--- src/rtl/scratchpad_stream_dma_if.sv ---
// Stream handshake bundle (tdata/tvalid/tlast/tready) shared by the DMA input and output ports.
interface scratchpad_stream_dma_if #(
  parameter int DATA_WIDTH = 32
);
  logic [DATA_WIDTH-1:0] tdata;
  logic                  tvalid;
  logic                  tlast;
  logic                  tready;

  modport master (output tdata, output tvalid, output tlast, input tready);
  modport slave  (input tdata, input tvalid, input tlast, output tready);
endinterface

--- src/rtl/scratchpad_stream_dma.sv ---
// Stream <-> scratchpad DMA engine with a credit-limited read-return FIFO.
// Optional macro SCRATCHPAD_DMA_LAST_CHECK_EN ends a write early on input tlast and flags early_last.
module scratchpad_stream_dma #(
  parameter int ADDR_WIDTH = 13,
  parameter int DATA_WIDTH = 32,
  parameter int RD_LATENCY = 2,
  parameter int FIFO_DEPTH = 4
) (
  input  logic                    clk,
  input  logic                    rst_n,
  input  logic                    start_wr,
  input  logic                    start_rd,
  input  logic [15:0]             length,
  output logic                    busy,
  output logic                    done,
  output logic                    early_last,
  scratchpad_stream_dma_if.slave  s_axis,
  scratchpad_stream_dma_if.master m_axis,
  output logic                    dma_wr_en,
  output logic [DATA_WIDTH-1:0]   dma_wr_data,
  output logic [15:0]             dma_write_pointer,
  output logic                    dma_rd_en,
  output logic [15:0]             dma_read_pointer,
  input  logic [DATA_WIDTH-1:0]   dma_rd_data
);

  localparam int PW = $clog2(FIFO_DEPTH);
  localparam logic [PW+1:0] DEPTH_W = (PW+2)'(FIFO_DEPTH);

  if (ADDR_WIDTH > 16 || FIFO_DEPTH < RD_LATENCY + 1 || (FIFO_DEPTH & (FIFO_DEPTH - 1)) != 0) begin : g_bad_cfg
    $error("scratchpad_stream_dma: unsupported parameter set");
  end

  typedef enum logic [2:0] {IDLE, WRITE, READ, DRAIN, DONE} state_t;

  state_t                state, state_nxt;
  logic [15:0]           counter, len_q, len_m1, out_cnt, wr_ptr_q, rd_ptr_q;
  logic [RD_LATENCY-1:0] pipe;
  logic [DATA_WIDTH-1:0] fifo_mem [FIFO_DEPTH];
  logic [PW:0]           fifo_wp, fifo_rp, occupancy;
  logic [PW+1:0]         inflight, credit_sum;
  logic                  start_acc, wr_beat, issue, push, pop, fifo_empty, last_word, early_beat;

  assign len_m1     = len_q - 16'd1;
  assign last_word  = (counter == len_m1);
  assign start_acc  = (state == IDLE) && (start_wr || start_rd);
  assign wr_beat    = (state == WRITE) && s_axis.tvalid;
  assign occupancy  = fifo_wp - fifo_rp;
  assign fifo_empty = (occupancy == '0);
  assign push       = pipe[RD_LATENCY-1];
  assign pop        = m_axis.tvalid && m_axis.tready;

  // Every issued read reserves a FIFO slot until it is popped, so returns can never overflow.
  always_comb begin
    inflight = '0;
    for (int i = 0; i < RD_LATENCY; i++) begin
      inflight = inflight + {{(PW+1){1'b0}}, pipe[i]};
    end
    credit_sum = inflight + {1'b0, occupancy};
  end

  assign issue = (state == READ) && (credit_sum < DEPTH_W);

`ifdef SCRATCHPAD_DMA_LAST_CHECK_EN
  logic early_q;

  assign early_beat = s_axis.tlast && !last_word;
  assign early_last = early_q;

  always_ff @(posedge clk or negedge rst_n) begin
    if (!rst_n) begin
      early_q <= 1'b0;
    end else if (start_acc) begin
      early_q <= 1'b0;
    end else if (wr_beat && early_beat) begin
      early_q <= 1'b1;
    end
  end
`else
  assign early_beat = 1'b0;
  assign early_last = 1'b0;
`endif

  always_comb begin
    state_nxt = state;
    case (state)
      IDLE: begin
        if (start_wr) begin
          state_nxt = (length == 16'd0) ? DONE : WRITE;
        end else if (start_rd) begin
          state_nxt = (length == 16'd0) ? DONE : READ;
        end
      end
      WRITE:   if (wr_beat && (last_word || early_beat)) state_nxt = DONE;
      READ:    if (issue && last_word) state_nxt = DRAIN;
      DRAIN:   if ((pipe == '0) && fifo_empty) state_nxt = DONE;
      DONE:    state_nxt = IDLE;
      default: state_nxt = IDLE;
    endcase
  end

  always_ff @(posedge clk or negedge rst_n) begin
    if (!rst_n) begin
      state    <= IDLE;
      counter  <= '0;
      len_q    <= '0;
      out_cnt  <= '0;
      wr_ptr_q <= '0;
      rd_ptr_q <= '0;
      pipe     <= '0;
      fifo_wp  <= '0;
      fifo_rp  <= '0;
    end else begin
      state <= state_nxt;
      if (start_acc) begin
        len_q   <= length;
        counter <= '0;
        out_cnt <= '0;
      end else if (wr_beat || issue) begin
        counter <= counter + 16'd1;
      end
      if (wr_beat) wr_ptr_q <= counter;
      if (issue)   rd_ptr_q <= counter;
      pipe[0] <= issue;
      for (int i = 1; i < RD_LATENCY; i++) begin
        pipe[i] <= pipe[i-1];
      end
      if (push) fifo_wp <= fifo_wp + 1'b1;
      if (pop) begin
        fifo_rp <= fifo_rp + 1'b1;
        out_cnt <= out_cnt + 16'd1;
      end
    end
  end

  // Storage needs no reset: head data is masked whenever the FIFO is empty.
  always_ff @(posedge clk) begin
    if (push) fifo_mem[fifo_wp[PW-1:0]] <= dma_rd_data;
  end

  assign busy              = (state == WRITE) || (state == READ) || (state == DRAIN);
  assign done              = (state == DONE);
  assign s_axis.tready     = (state == WRITE);
  assign dma_wr_en         = wr_beat;
  assign dma_wr_data       = wr_beat ? s_axis.tdata : '0;
  assign dma_write_pointer = wr_beat ? counter : wr_ptr_q;
  assign dma_rd_en         = issue;
  assign dma_read_pointer  = issue ? counter : rd_ptr_q;
  assign m_axis.tvalid     = !fifo_empty;
  assign m_axis.tdata      = m_axis.tvalid ? fifo_mem[fifo_rp[PW-1:0]] : '0;
  assign m_axis.tlast      = m_axis.tvalid && (out_cnt == len_m1);

endmodule

--- src/flat_wrapper.sv ---
// flat-port wrapper written by rule: the top's interface ports become plain ports
module scratchpad_stream_dma_flat 
#(
  parameter int ADDR_WIDTH = 13,
  parameter int DATA_WIDTH = 32,
  parameter int RD_LATENCY = 2,
  parameter int FIFO_DEPTH = 4
)
  (clk, rst_n, start_wr, start_rd, length, busy, done, early_last, dma_wr_en, dma_wr_data, dma_write_pointer, dma_rd_en, dma_read_pointer, dma_rd_data, s_axis_tdata, s_axis_tvalid, s_axis_tlast, s_axis_tready, m_axis_tdata, m_axis_tvalid, m_axis_tlast, m_axis_tready);
  scratchpad_stream_dma_if #(.DATA_WIDTH(DATA_WIDTH)) s_axis_i ();
  scratchpad_stream_dma_if #(.DATA_WIDTH(DATA_WIDTH)) m_axis_i ();
  input  logic clk;
  input  logic rst_n;
  input  logic start_wr;
  input  logic start_rd;
  input  logic [15:0] length;
  output logic busy;
  output logic done;
  output logic early_last;
  output logic dma_wr_en;
  output logic [DATA_WIDTH-1:0] dma_wr_data;
  output logic [15:0] dma_write_pointer;
  output logic dma_rd_en;
  output logic [15:0] dma_read_pointer;
  input  logic [DATA_WIDTH-1:0] dma_rd_data;
  input wire logic [$bits(s_axis_i.tdata)-1:0] s_axis_tdata;
  input wire logic [$bits(s_axis_i.tvalid)-1:0] s_axis_tvalid;
  input wire logic [$bits(s_axis_i.tlast)-1:0] s_axis_tlast;
  output wire logic [$bits(s_axis_i.tready)-1:0] s_axis_tready;
  output wire logic [$bits(m_axis_i.tdata)-1:0] m_axis_tdata;
  output wire logic [$bits(m_axis_i.tvalid)-1:0] m_axis_tvalid;
  output wire logic [$bits(m_axis_i.tlast)-1:0] m_axis_tlast;
  input wire logic [$bits(m_axis_i.tready)-1:0] m_axis_tready;
  assign s_axis_i.tdata = s_axis_tdata;
  assign s_axis_i.tvalid = s_axis_tvalid;
  assign s_axis_i.tlast = s_axis_tlast;
  assign s_axis_tready = s_axis_i.tready;
  assign m_axis_tdata = m_axis_i.tdata;
  assign m_axis_tvalid = m_axis_i.tvalid;
  assign m_axis_tlast = m_axis_i.tlast;
  assign m_axis_i.tready = m_axis_tready;
  scratchpad_stream_dma #(.ADDR_WIDTH(ADDR_WIDTH), .DATA_WIDTH(DATA_WIDTH), .RD_LATENCY(RD_LATENCY), .FIFO_DEPTH(FIFO_DEPTH)) u_core (.clk(clk), .rst_n(rst_n), .start_wr(start_wr), .start_rd(start_rd), .length(length), .busy(busy), .done(done), .early_last(early_last), .s_axis(s_axis_i), .m_axis(m_axis_i), .dma_wr_en(dma_wr_en), .dma_wr_data(dma_wr_data), .dma_write_pointer(dma_write_pointer), .dma_rd_en(dma_rd_en), .dma_read_pointer(dma_read_pointer), .dma_rd_data(dma_rd_data));
endmodule
--- config.mk ---
export PLATFORM = ihp-sg13g2
export DESIGN_NAME = scratchpad_stream_dma_flat
export DESIGN_NICKNAME = d
export VERILOG_FILES = /design/src/rtl/scratchpad_stream_dma_if.sv /design/src/rtl/scratchpad_stream_dma.sv /design/src/flat_wrapper.sv
export SDC_FILE = /design/constraint.sdc
export NUM_CORES = 1
export LEC_CHECK = 0
export BUFFER_PORTS_ARGS = -buffer_cell sg13g2_buf_2
export CORE_MARGIN = 20
export CORE_UTILIZATION = 50
export CTS_BUF_LIST = sg13g2_buf_4
export DETAILED_ROUTE_END_ITERATION = 16
export PLACE_DENSITY = 0.75
export SLEW_MARGIN = 20
export SYNTH_ARGS = -nofsm -noshare
export SYNTH_HDL_FRONTEND = slang
export SYNTH_SLANG_ARGS = --single-unit
--- constraint.sdc ---
create_clock -name clk -period 2.6 [get_ports clk]
set_input_delay 0.13 -clock clk [delete_from_list [all_inputs] [get_ports clk]]
set_output_delay 0.13 -clock clk [all_outputs]
set_load 0.005 [all_outputs]
==> results of run 1 <==
[where the power goes]
| part | internal (mW) | switching (mW) |
|---|---|---|
| sequential | 5.67 | 0.409 |
| combinational | 1.87 | 1.42 |
| clock | 0.726 | 0.839 |
| total | 8.27 | 2.67 |
[cells in the mapped netlist (all sizes together), types with 4 or more instances]
cell type  instances
dfrbpq           219
mux2             165
buf               90
and2              75
o21ai             68
nand2             51
nor2              38
mux4              32
nand3             30
xnor2             30
a21oi             25
inv               24
nor4              14
a21o              12
nand2b            12
nor2b             12
nor3              12
xor2              10
nand3b             9
nand4              9
a22oi              8
a221oi             6
or3                6
and3               5
and4               5
or4                5
or2                4
[worst max-delay path, stage by stage, from the launching register on]
cell and delay, ns:
dfrbpq_1 0.20, buf_1 0.15, or4_2 0.34, nor3_1 0.23, nor2b_1 0.09, nor4_1 0.16
a21o_1 0.10, nand4_1 0.15, nor4_1 0.19, buf_2 0.12
[final cells by class]
type                       count  area [sq um]
clock buffer                  49           711
sequential                   219         10700
inverter                      24           131
fill                        1961         15200
clock inverter                20           131
timing repair buffer         325          3150
multi-input combinational    643          8650
tie                          129           936
[registers in the layout, indices dropped and copies added, names as in the netlist]
name and count:
u_core.rd_ptr_q 16, u_core.out_cnt 16, u_core.fifo_wp 3, u_core.state 3, u_core.fifo_rp 3, u_core.fifo_mem 128
u_core.len_q 16, u_core.wr_ptr_q 16, u_core.pipe 2, u_core.counter 16
[how the worst max path moves through the flow]
| stage | start | end | cells past startpoint |
|---|---|---|---|
| 2_1_floorplan | u_core.len_q[0] | u_core.state[0] | 9 |
| 3_3_place_gp | u_core.len_q[0] | m_axis_tlast | 10 |
| 3_5_place_dp | u_core.len_q[0] | u_core.state[0] | 9 |
| 4_1_cts | u_core.len_q[0] | m_axis_tlast | 9 |
| 5_1_grt | u_core.len_q[0] | m_axis_tlast | 9 |
| 6_report | u_core.len_q[1] | m_axis_tlast | 9 |
[routing by layer]
layer / routed length (um) / vias up / global-route usage [%] / share of wire (%)
Metal2: 21100 / 3731 / 21.9 / 54
Metal1: - / 4353 / - / -
Metal5: 0 / - / 0 / 0
Metal3: 17500 / 113 / 14.1 / 44
Metal4: 832 / 0 / 0.112 / 2.1
[cells by family after synthesis]
logic type	synth area share, %
simple gates	13.1
flops	52.7
mux	20.7
compound gates	5.80
buf+inv	4.82
xor+xnor	2.85
other cells	0.0712
[what timing repair did]
item	4_1_cts	5_1_grt
setup buffers	0	0
gates resized for setup	0	0
hold buffers	50	0
endpoints found under the hold margin	151	0
==> metrics.txt, run 1 <==
first-pass GRT wire length=61.3 mm; source of the worst hold timing path=s_axis_tvalid; peak supply drop=10.0 mV; Total GRT Usage=under 10%; wire per inst=27.9 um; CTS sink count=219; Yosys Warn Count=1; Min-Delay Path Class=primary input to register; post-route cell area=24400 sq um; First-pass DRT Iterations=4; die area=between 50000 and 60000 sq um; crit path time final=2.25 ns; placed insts=1290; clk buf depth=3; remaining antenna violation count after routing=0; overall power=10.9 mW; Die Height=242 um; FF-to-FF End=u_core.state[0]; Starting Density=around half; Crit Path Class=register to output pin; Antenna Cells=0; register area share after synthesis=roughly 53%; post-synthesis register bit count=219; crit path max fanout=8; FP Rows=52; commonest non-fill, non-tap cell in the layout=dfrbpq_1; Worst setup SP type=register; # Taps=0; r2r startpoint=u_core.len_q[1]; via density per instance=5.82; Critical Path AT=2.12 ns; dpl hpwl=about 30 mm; utilization after layout=61.7%; final setup fails=0; overall die width=242 um; Syn-to-layout area delta=20.0%; worst skew pair latency=approximately 0.39 ns; Fin. Hold Viols=0; RSZ-0062 raised after global routing=no; setup_tns=0 ns; post-place setup slack=slightly above 0.7 ns; slew at the pin closest to its max-slew limit=0.727 ns; final wirelength=roughly 39 mm; routed vias=between 8000 and 9000; initial antenna violation count=0; Floorplan Core Area=~40000 sq um; Syn Inst Count=978; Non-Filler Instances=1409; clk slew on worst S/H paths=0.04 ns; Setup WS post-layout=approximately 0.35 ns; pwr/cell area=around 450 nW/um^2; Synth area leader=dfrbpq_1; R2R depth=9; cell area after synthesis=20400 sq um; FMAX=around 0.44 GHz; TritonCTS clock tree=done; total CTS buffers=49; Final period util=86.6%; Placed Area=22800 sq um; # DRC=0; Main synth FF type=dfrbpq_1; WHS Endpoint=u_core.state[2]; relative slew slack=71.0%; max-cap viol count=0; Initial DRC Count=332; Synth cell types=a little over 40; # nets final=about 1500; # H-tree levels=3; CP Data Required Time=roughly 2.5 ns; Hold Slack=0.0592 ns; status=finished, final reports clean; Leak Pwr=1100 nW; number of max-fanout violations in the final report=0; FF-to-FF setup slack=0.67 ns; CTS root buf=buf_4; I/O pin count=191; commonest non-fill, non-tap cells in the layout=219 x dfrbpq_1, 188 x buf_2, 163 x mux2_1; Setup crit end kind=output pin; Synth top area share=52.7%; Synth area leaders=dfrbpq_1 53%, mux2_1 15%, mux4_1 6.0%; grt total ovfl=0; hold-critical path depth=5; GP Congestion=0.577; Final Slew Violations=0; # port buffers=188; Synth Area per Inst=20.8 sq um; number of global-route vias before repair=8777; largest net degree at the start of global routing=9; share of cells above drive strength 1=a little under a fifth; Fin Clk Skew=around 0.018 ns
Note: power is estimated with default switching activity, not from simulation.
==> inputs of run 2 (changes only) <==
--- a/config.mk
+++ b/config.mk
@@ -8,9 +8,9 @@
 export BUFFER_PORTS_ARGS = -buffer_cell sg13g2_buf_2
 export CORE_MARGIN = 20
 export CORE_UTILIZATION = 50
-export CTS_BUF_LIST = sg13g2_buf_4
 export DETAILED_ROUTE_END_ITERATION = 16
 export PLACE_DENSITY = 0.75
+export SETUP_SLACK_MARGIN = 0.05
 export SLEW_MARGIN = 20
 export SYNTH_ARGS = -nofsm -noshare
 export SYNTH_HDL_FRONTEND = slang
==> metrics.txt, run 2 (synthesized netlist as in run 1, its figures left out) <==
status=finished, final reports clean; I/O pin count=191; RSZ-0062 raised after global routing=no; first-pass GRT wire length=59.7 mm; share of cells above drive strength 1=17.8%; initial antenna violation count=0; worst skew pair latency=0.30 ns; First-pass DRT Iterations=4; peak supply drop=18.2 mV; die area=58500 sq um; clk slew on worst S/H paths=0.03 ns; Sw Ratio=23.0%; setup repair bufs after CTS=0; Fin. Hold Viols=0; grt total ovfl=0; Fin Clk Skew=0.00361 ns; clk buf depth=3; Comb power frac=26.9%; Final period util=82.8%; via density per instance=~6; Setup crit end kind=output pin; Syn-to-layout area delta=19.2%; CP Data Required Time=2.47 ns; Psw=2.77 mW; slew at the pin closest to its max-slew limit=0.719 ns; hold buffers post-CTS=4; Die Height=242 um; max incr delay on CP=between 0.3 and 0.4 ns; crit path time final=2.15 ns; Worst setup SP type=register; FP Rows=52; setup_tns=0 ns; Initial DRC Count=328; # Taps=0; Crit Path Class=register to output pin; sequential share of power=around 51%; most used cell, CP=nor4_1; WP buf/inv=2; FMAX=0.465 GHz; commonest non-fill, non-tap cells in the layout=219 x dfrbpq_1, 188 x buf_2, 163 x mux2_1; Leak Pwr=1120 nW; max-cap viol count=0; CTS resizes=0; number of global-route vias before repair=8448; top cell family by delay on the critical path=simple AND/OR/NAND/NOR gates; Critical Path AT=2.02 ns; overall die width=about 240 um; # port buffers=188; commonest non-fill, non-tap cell in the layout=dfrbpq_1; r2r startpoint=u_core.len_q[0]; CTS sink count=219; Crit-path slowest cell=or4_2; overall power=12.1 mW; routed vias=around 8000; Worst Setup SP=u_core.len_q[0]; internal power=approximately 9.3 mW; TritonCTS clock tree=done; Final Slew Violations=0; Starting Density=between 50% and 60%; Hold Slack=0.0320 ns; wire per inst=a little under 30 um; relative slew slack=between 70% and 80%; Min-Delay Path Class=primary input to register; max FFs per register=approximately 130; post-route cell area=24300 sq um; total CTS buffers=33; CTS root buf=buf_8; crit path cell chain=buf_1 > or4_2 > nor3_1 > nor2b_1 > nor4_1 > a21o_1 > nand4_1 > nor4_1 > buf_2; GP Congestion=0.577; Total GRT Usage=8.60%; Placed Area=between 20000 and 25000 sq um; largest net degree at the start of global routing=9; remaining antenna violation count after routing=0; final setup fails=0; Floorplan Core Area=39600 sq um; # DRC=0; source of the worst hold timing path=length[11]; # H-tree levels=2; dpl hpwl=roughly 30 mm; number of max-fanout violations in the final report=0; # nets final=1416; pwr/cell area=a little under 500 nW/um^2; final wirelength=38.5 mm; Antenna Cells=0; fraction of power consumed by the clock network=22.5%; crit path max fanout=8
## run 2: power by group through the flow
stage / sequential (mW) / clock, mW / combinational (mW)
3_5_place_dp: 6.14 / 0 / 3.25
3_3_place_gp: 6.11 / 0 / 3.20
6_report: 6.11 / 2.71 / 3.24
4_1_cts: 6.10 / 2.74 / 3.28
2_1_floorplan: 5.91 / 0 / 2.54
5_1_grt: 6.17 / 2.86 / 3.55
## run 2: layout make-up
class                   count  area, sq um
fillers                  1961        15300
flip-flops and latches    219        10700
multi-input cells         643         8650
repair buffers            279         2400
clock buffers              34         1430
tie cells                 129          936
inverters                  24          131
## run 2: per-stage QoR
| stage | utilization [%] | cells | setup WS [ns] |
|---|---|---|---|
| 3_5_place_dp | 57.5 | 1290 | 0.723 |
| 4_1_cts | 61.3 | 1328 | 0.423 |
| 6_report | 61.3 | 1328 | 0.448 |
| 2_1_floorplan | - | 1105 | 1.04 |
| 3_3_place_gp | 57.5 | 1290 | 0.745 |
| 5_1_grt | 61.3 | 1328 | 0.284 |
## run 2: worst register-to-register path: cells and delay by family, from the launching register on
kind | cells | stage delay (ns)
buffers and inverters | 2 | 0.31
AO/OA/AOI/OAI | 3 | 0.52
flip-flops | 1 | 0.19
AND/OR/NAND/NOR | 4 | 0.76
## run 2: routing by layer
metal,global-route usage [%],up-vias,wire length (um)
Metal5,0,-,0
Metal1,-,4210,-
Metal3,14.0,122,17300
Metal4,0.0672,0,695
Metal2,21.1,3613,20500
## run 2: path summary, 6_finish.rpt
| check | endpoint | cells after the start | slack (ns) |
|---|---|---|---|
| hold reg to reg | u_core.pipe[1] | 0 | 0.27 |
| hold / removal | u_core.len_q[11] | 2 | 0.03 |
| setup reg to reg | u_core.state[0] | 9 | 0.70 |
| min in group asynchronous | u_core.rd_ptr_q[6] | 1 | 0.08 |
| max in group asynchronous | u_core.fifo_rp[2] | 4 | 1.74 |
| setup / recovery | m_axis_tlast | 9 | 0.45 |
==> inputs of run 3 (changes only) <==
--- a/config.mk
+++ b/config.mk
@@ -9,7 +9,7 @@
 export CORE_MARGIN = 20
 export CORE_UTILIZATION = 50
 export DETAILED_ROUTE_END_ITERATION = 16
-export PLACE_DENSITY = 0.75
+export PLACE_DENSITY = 0.78
 export SETUP_SLACK_MARGIN = 0.05
 export SLEW_MARGIN = 20
 export SYNTH_ARGS = -nofsm -noshare
==> constraint.sdc (replaced) <==
create_clock -name clk -period 1.8 [get_ports clk]
set_input_delay 0.09 -clock clk [delete_from_list [all_inputs] [get_ports clk]]
set_output_delay 0.09 -clock clk [all_outputs]
set_load 0.005 [all_outputs]
==> metrics.txt, run 3 (synthesized netlist as in run 1, its figures left out) <==
Starting Density=51.4%; overall die width=242 um; die area=58500 sq um; Non-Filler Instances=1426; FP Rows=52; clk buf depth=3; final wirelength=a little under 40 mm; peak supply drop=about 11 mV; number of global-route vias before repair=about 8600; top cell family by delay on the critical path=simple AND/OR/NAND/NOR gates; crit path time final=between 1.5 and 2 ns; grt total ovfl=0; FF-to-FF setup slack=0.13 ns; commonest non-fill, non-tap cell in the layout=buf_2; FMAX=approximately 0.55 GHz; GP Congestion=0.592; setup_tns=-0.0275 ns; relative slew slack=85.1%; R2R depth=9; Setup crit end kind=output pin; max FFs per register=between 100 and 150; Antenna Cells=0; Crit Path Class=register to output pin; Final Slew Violations=0; overall power=17.8 mW; crit path cell chain=buf_1 > nor4_2 > and2_1 > xnor2_1 > and3_1 > nand4_1 > nor4_2 > buf_2 > buf_2; post-route cell area=between 20000 and 30000 sq um; Hold Slack=0.0852 ns; remaining antenna violation count after routing=0; Worst path depth=9; routed vias=8274; Syn-to-layout area delta=26.4%; RSZ-0062 raised after global routing=yes; crit path max fanout=6; post-place setup slack=0.132 ns; Worst setup SP type=register; dpl hpwl=29.8 mm; utilization after layout=65.0%; # Taps=0; Final period util=102%; wire per inst=between 20 and 30 um; slew at the pin closest to its max-slew limit=0.374 ns; failing checks=negative setup slack; CP Data Required Time=1.71 ns; hold-critical path depth=3; Critical Path AT=about 1.7 ns; max-cap viol count=0; commonest non-fill, non-tap cells in the layout=209 x buf_2, 208 x dfrbpq_1, 163 x mux2_1; share of cells above drive strength 1=20.3%; via density per instance=5.80; TritonCTS clock tree=done; # H-tree levels=2; CTS sink count=219; WP buf/inv=3; CTS root buf=buf_8; largest net degree at the start of global routing=9; Crit-path slowest cell=and2_1; total CTS buffers=33; Initial DRC Count=319; # port buffers=188; first-pass GRT wire length=60.1 mm; number of max-fanout violations in the final report=0; Fin. Hold Viols=0; Setup WS post-layout=-0.0275 ns; Total GRT Usage=8.64%; worst skew pair latency=0.30 ns; Die Height=242 um; max incr delay on CP=approximately 0.22 ns; I/O pin count=about 190; Floorplan Core Area=39600 sq um; pwr/cell area=690 nW/um^2; First-pass DRT Iterations=4; initial antenna violation count=0; # nets final=1514; Leak Pwr=between 1000 and 1500 nW; Placed Area=22900 sq um; # DRC=0; Min-Delay Path Class=primary input to register; status=complete, but fails checks; final setup fails=1; Fin Clk Skew=0.00831 ns; placed insts=between 1000 and 1500; clk slew on worst S/H paths=0.03 ns
==> run 3: metal layers <==
layer   track usage (%)  vias to the layer above  routed length, um
Metal3             13.7                      139              17200
Metal5                0                        -                  9
Metal4           0.0224                        2                800
Metal1                -                     4395                  -
Metal2             21.7                     3738              21500
==> run 3: worst min-delay path, delay by kind of cell <==
kind | cells | cell delay, ns
xor gates and xnor gates | 1 | 0.08
buffers and inverters | 1 | 0.06
and+or+nand+nor | 1 | 0.11
==> run 3: power breakdown <==
group	internal [mW]	switching [mW]
sequential	8.25	0.588
combinational	2.87	2.16
clock	2.53	1.37
==> run 3: worst paths after layout <==
path,startpoint,end
max,u_core.len_q[0],m_axis_tlast
min in group asynchronous,rst_n,u_core.rd_ptr_q[1]
min reg2reg,u_core.pipe[0],u_core.pipe[1]
max in group asynchronous,rst_n,u_core.state[1]
max reg2reg,u_core.len_q[2],u_core.state[0]
min,m_axis_tready,u_core.fifo_rp[0]
==> run 3: cell type report <==
cell class | count | area [sq um]
clock buffer | 34 | 1430
fill | 1807 | 13900
inverter | 24 | 132
multi-input combinational | 643 | 8720
sequential | 219 | 10700
tie | 129 | 936
timing repair buffer | 377 | 3780
==> run 3: repair_timing <==
item	in CTS	in global routing
pin swaps	13	15
setup buffers	19	21
endpoints found under the setup margin	61	72
resized for setup	28	23
hold buffers	48	1
hold endpoints to repair	122	3
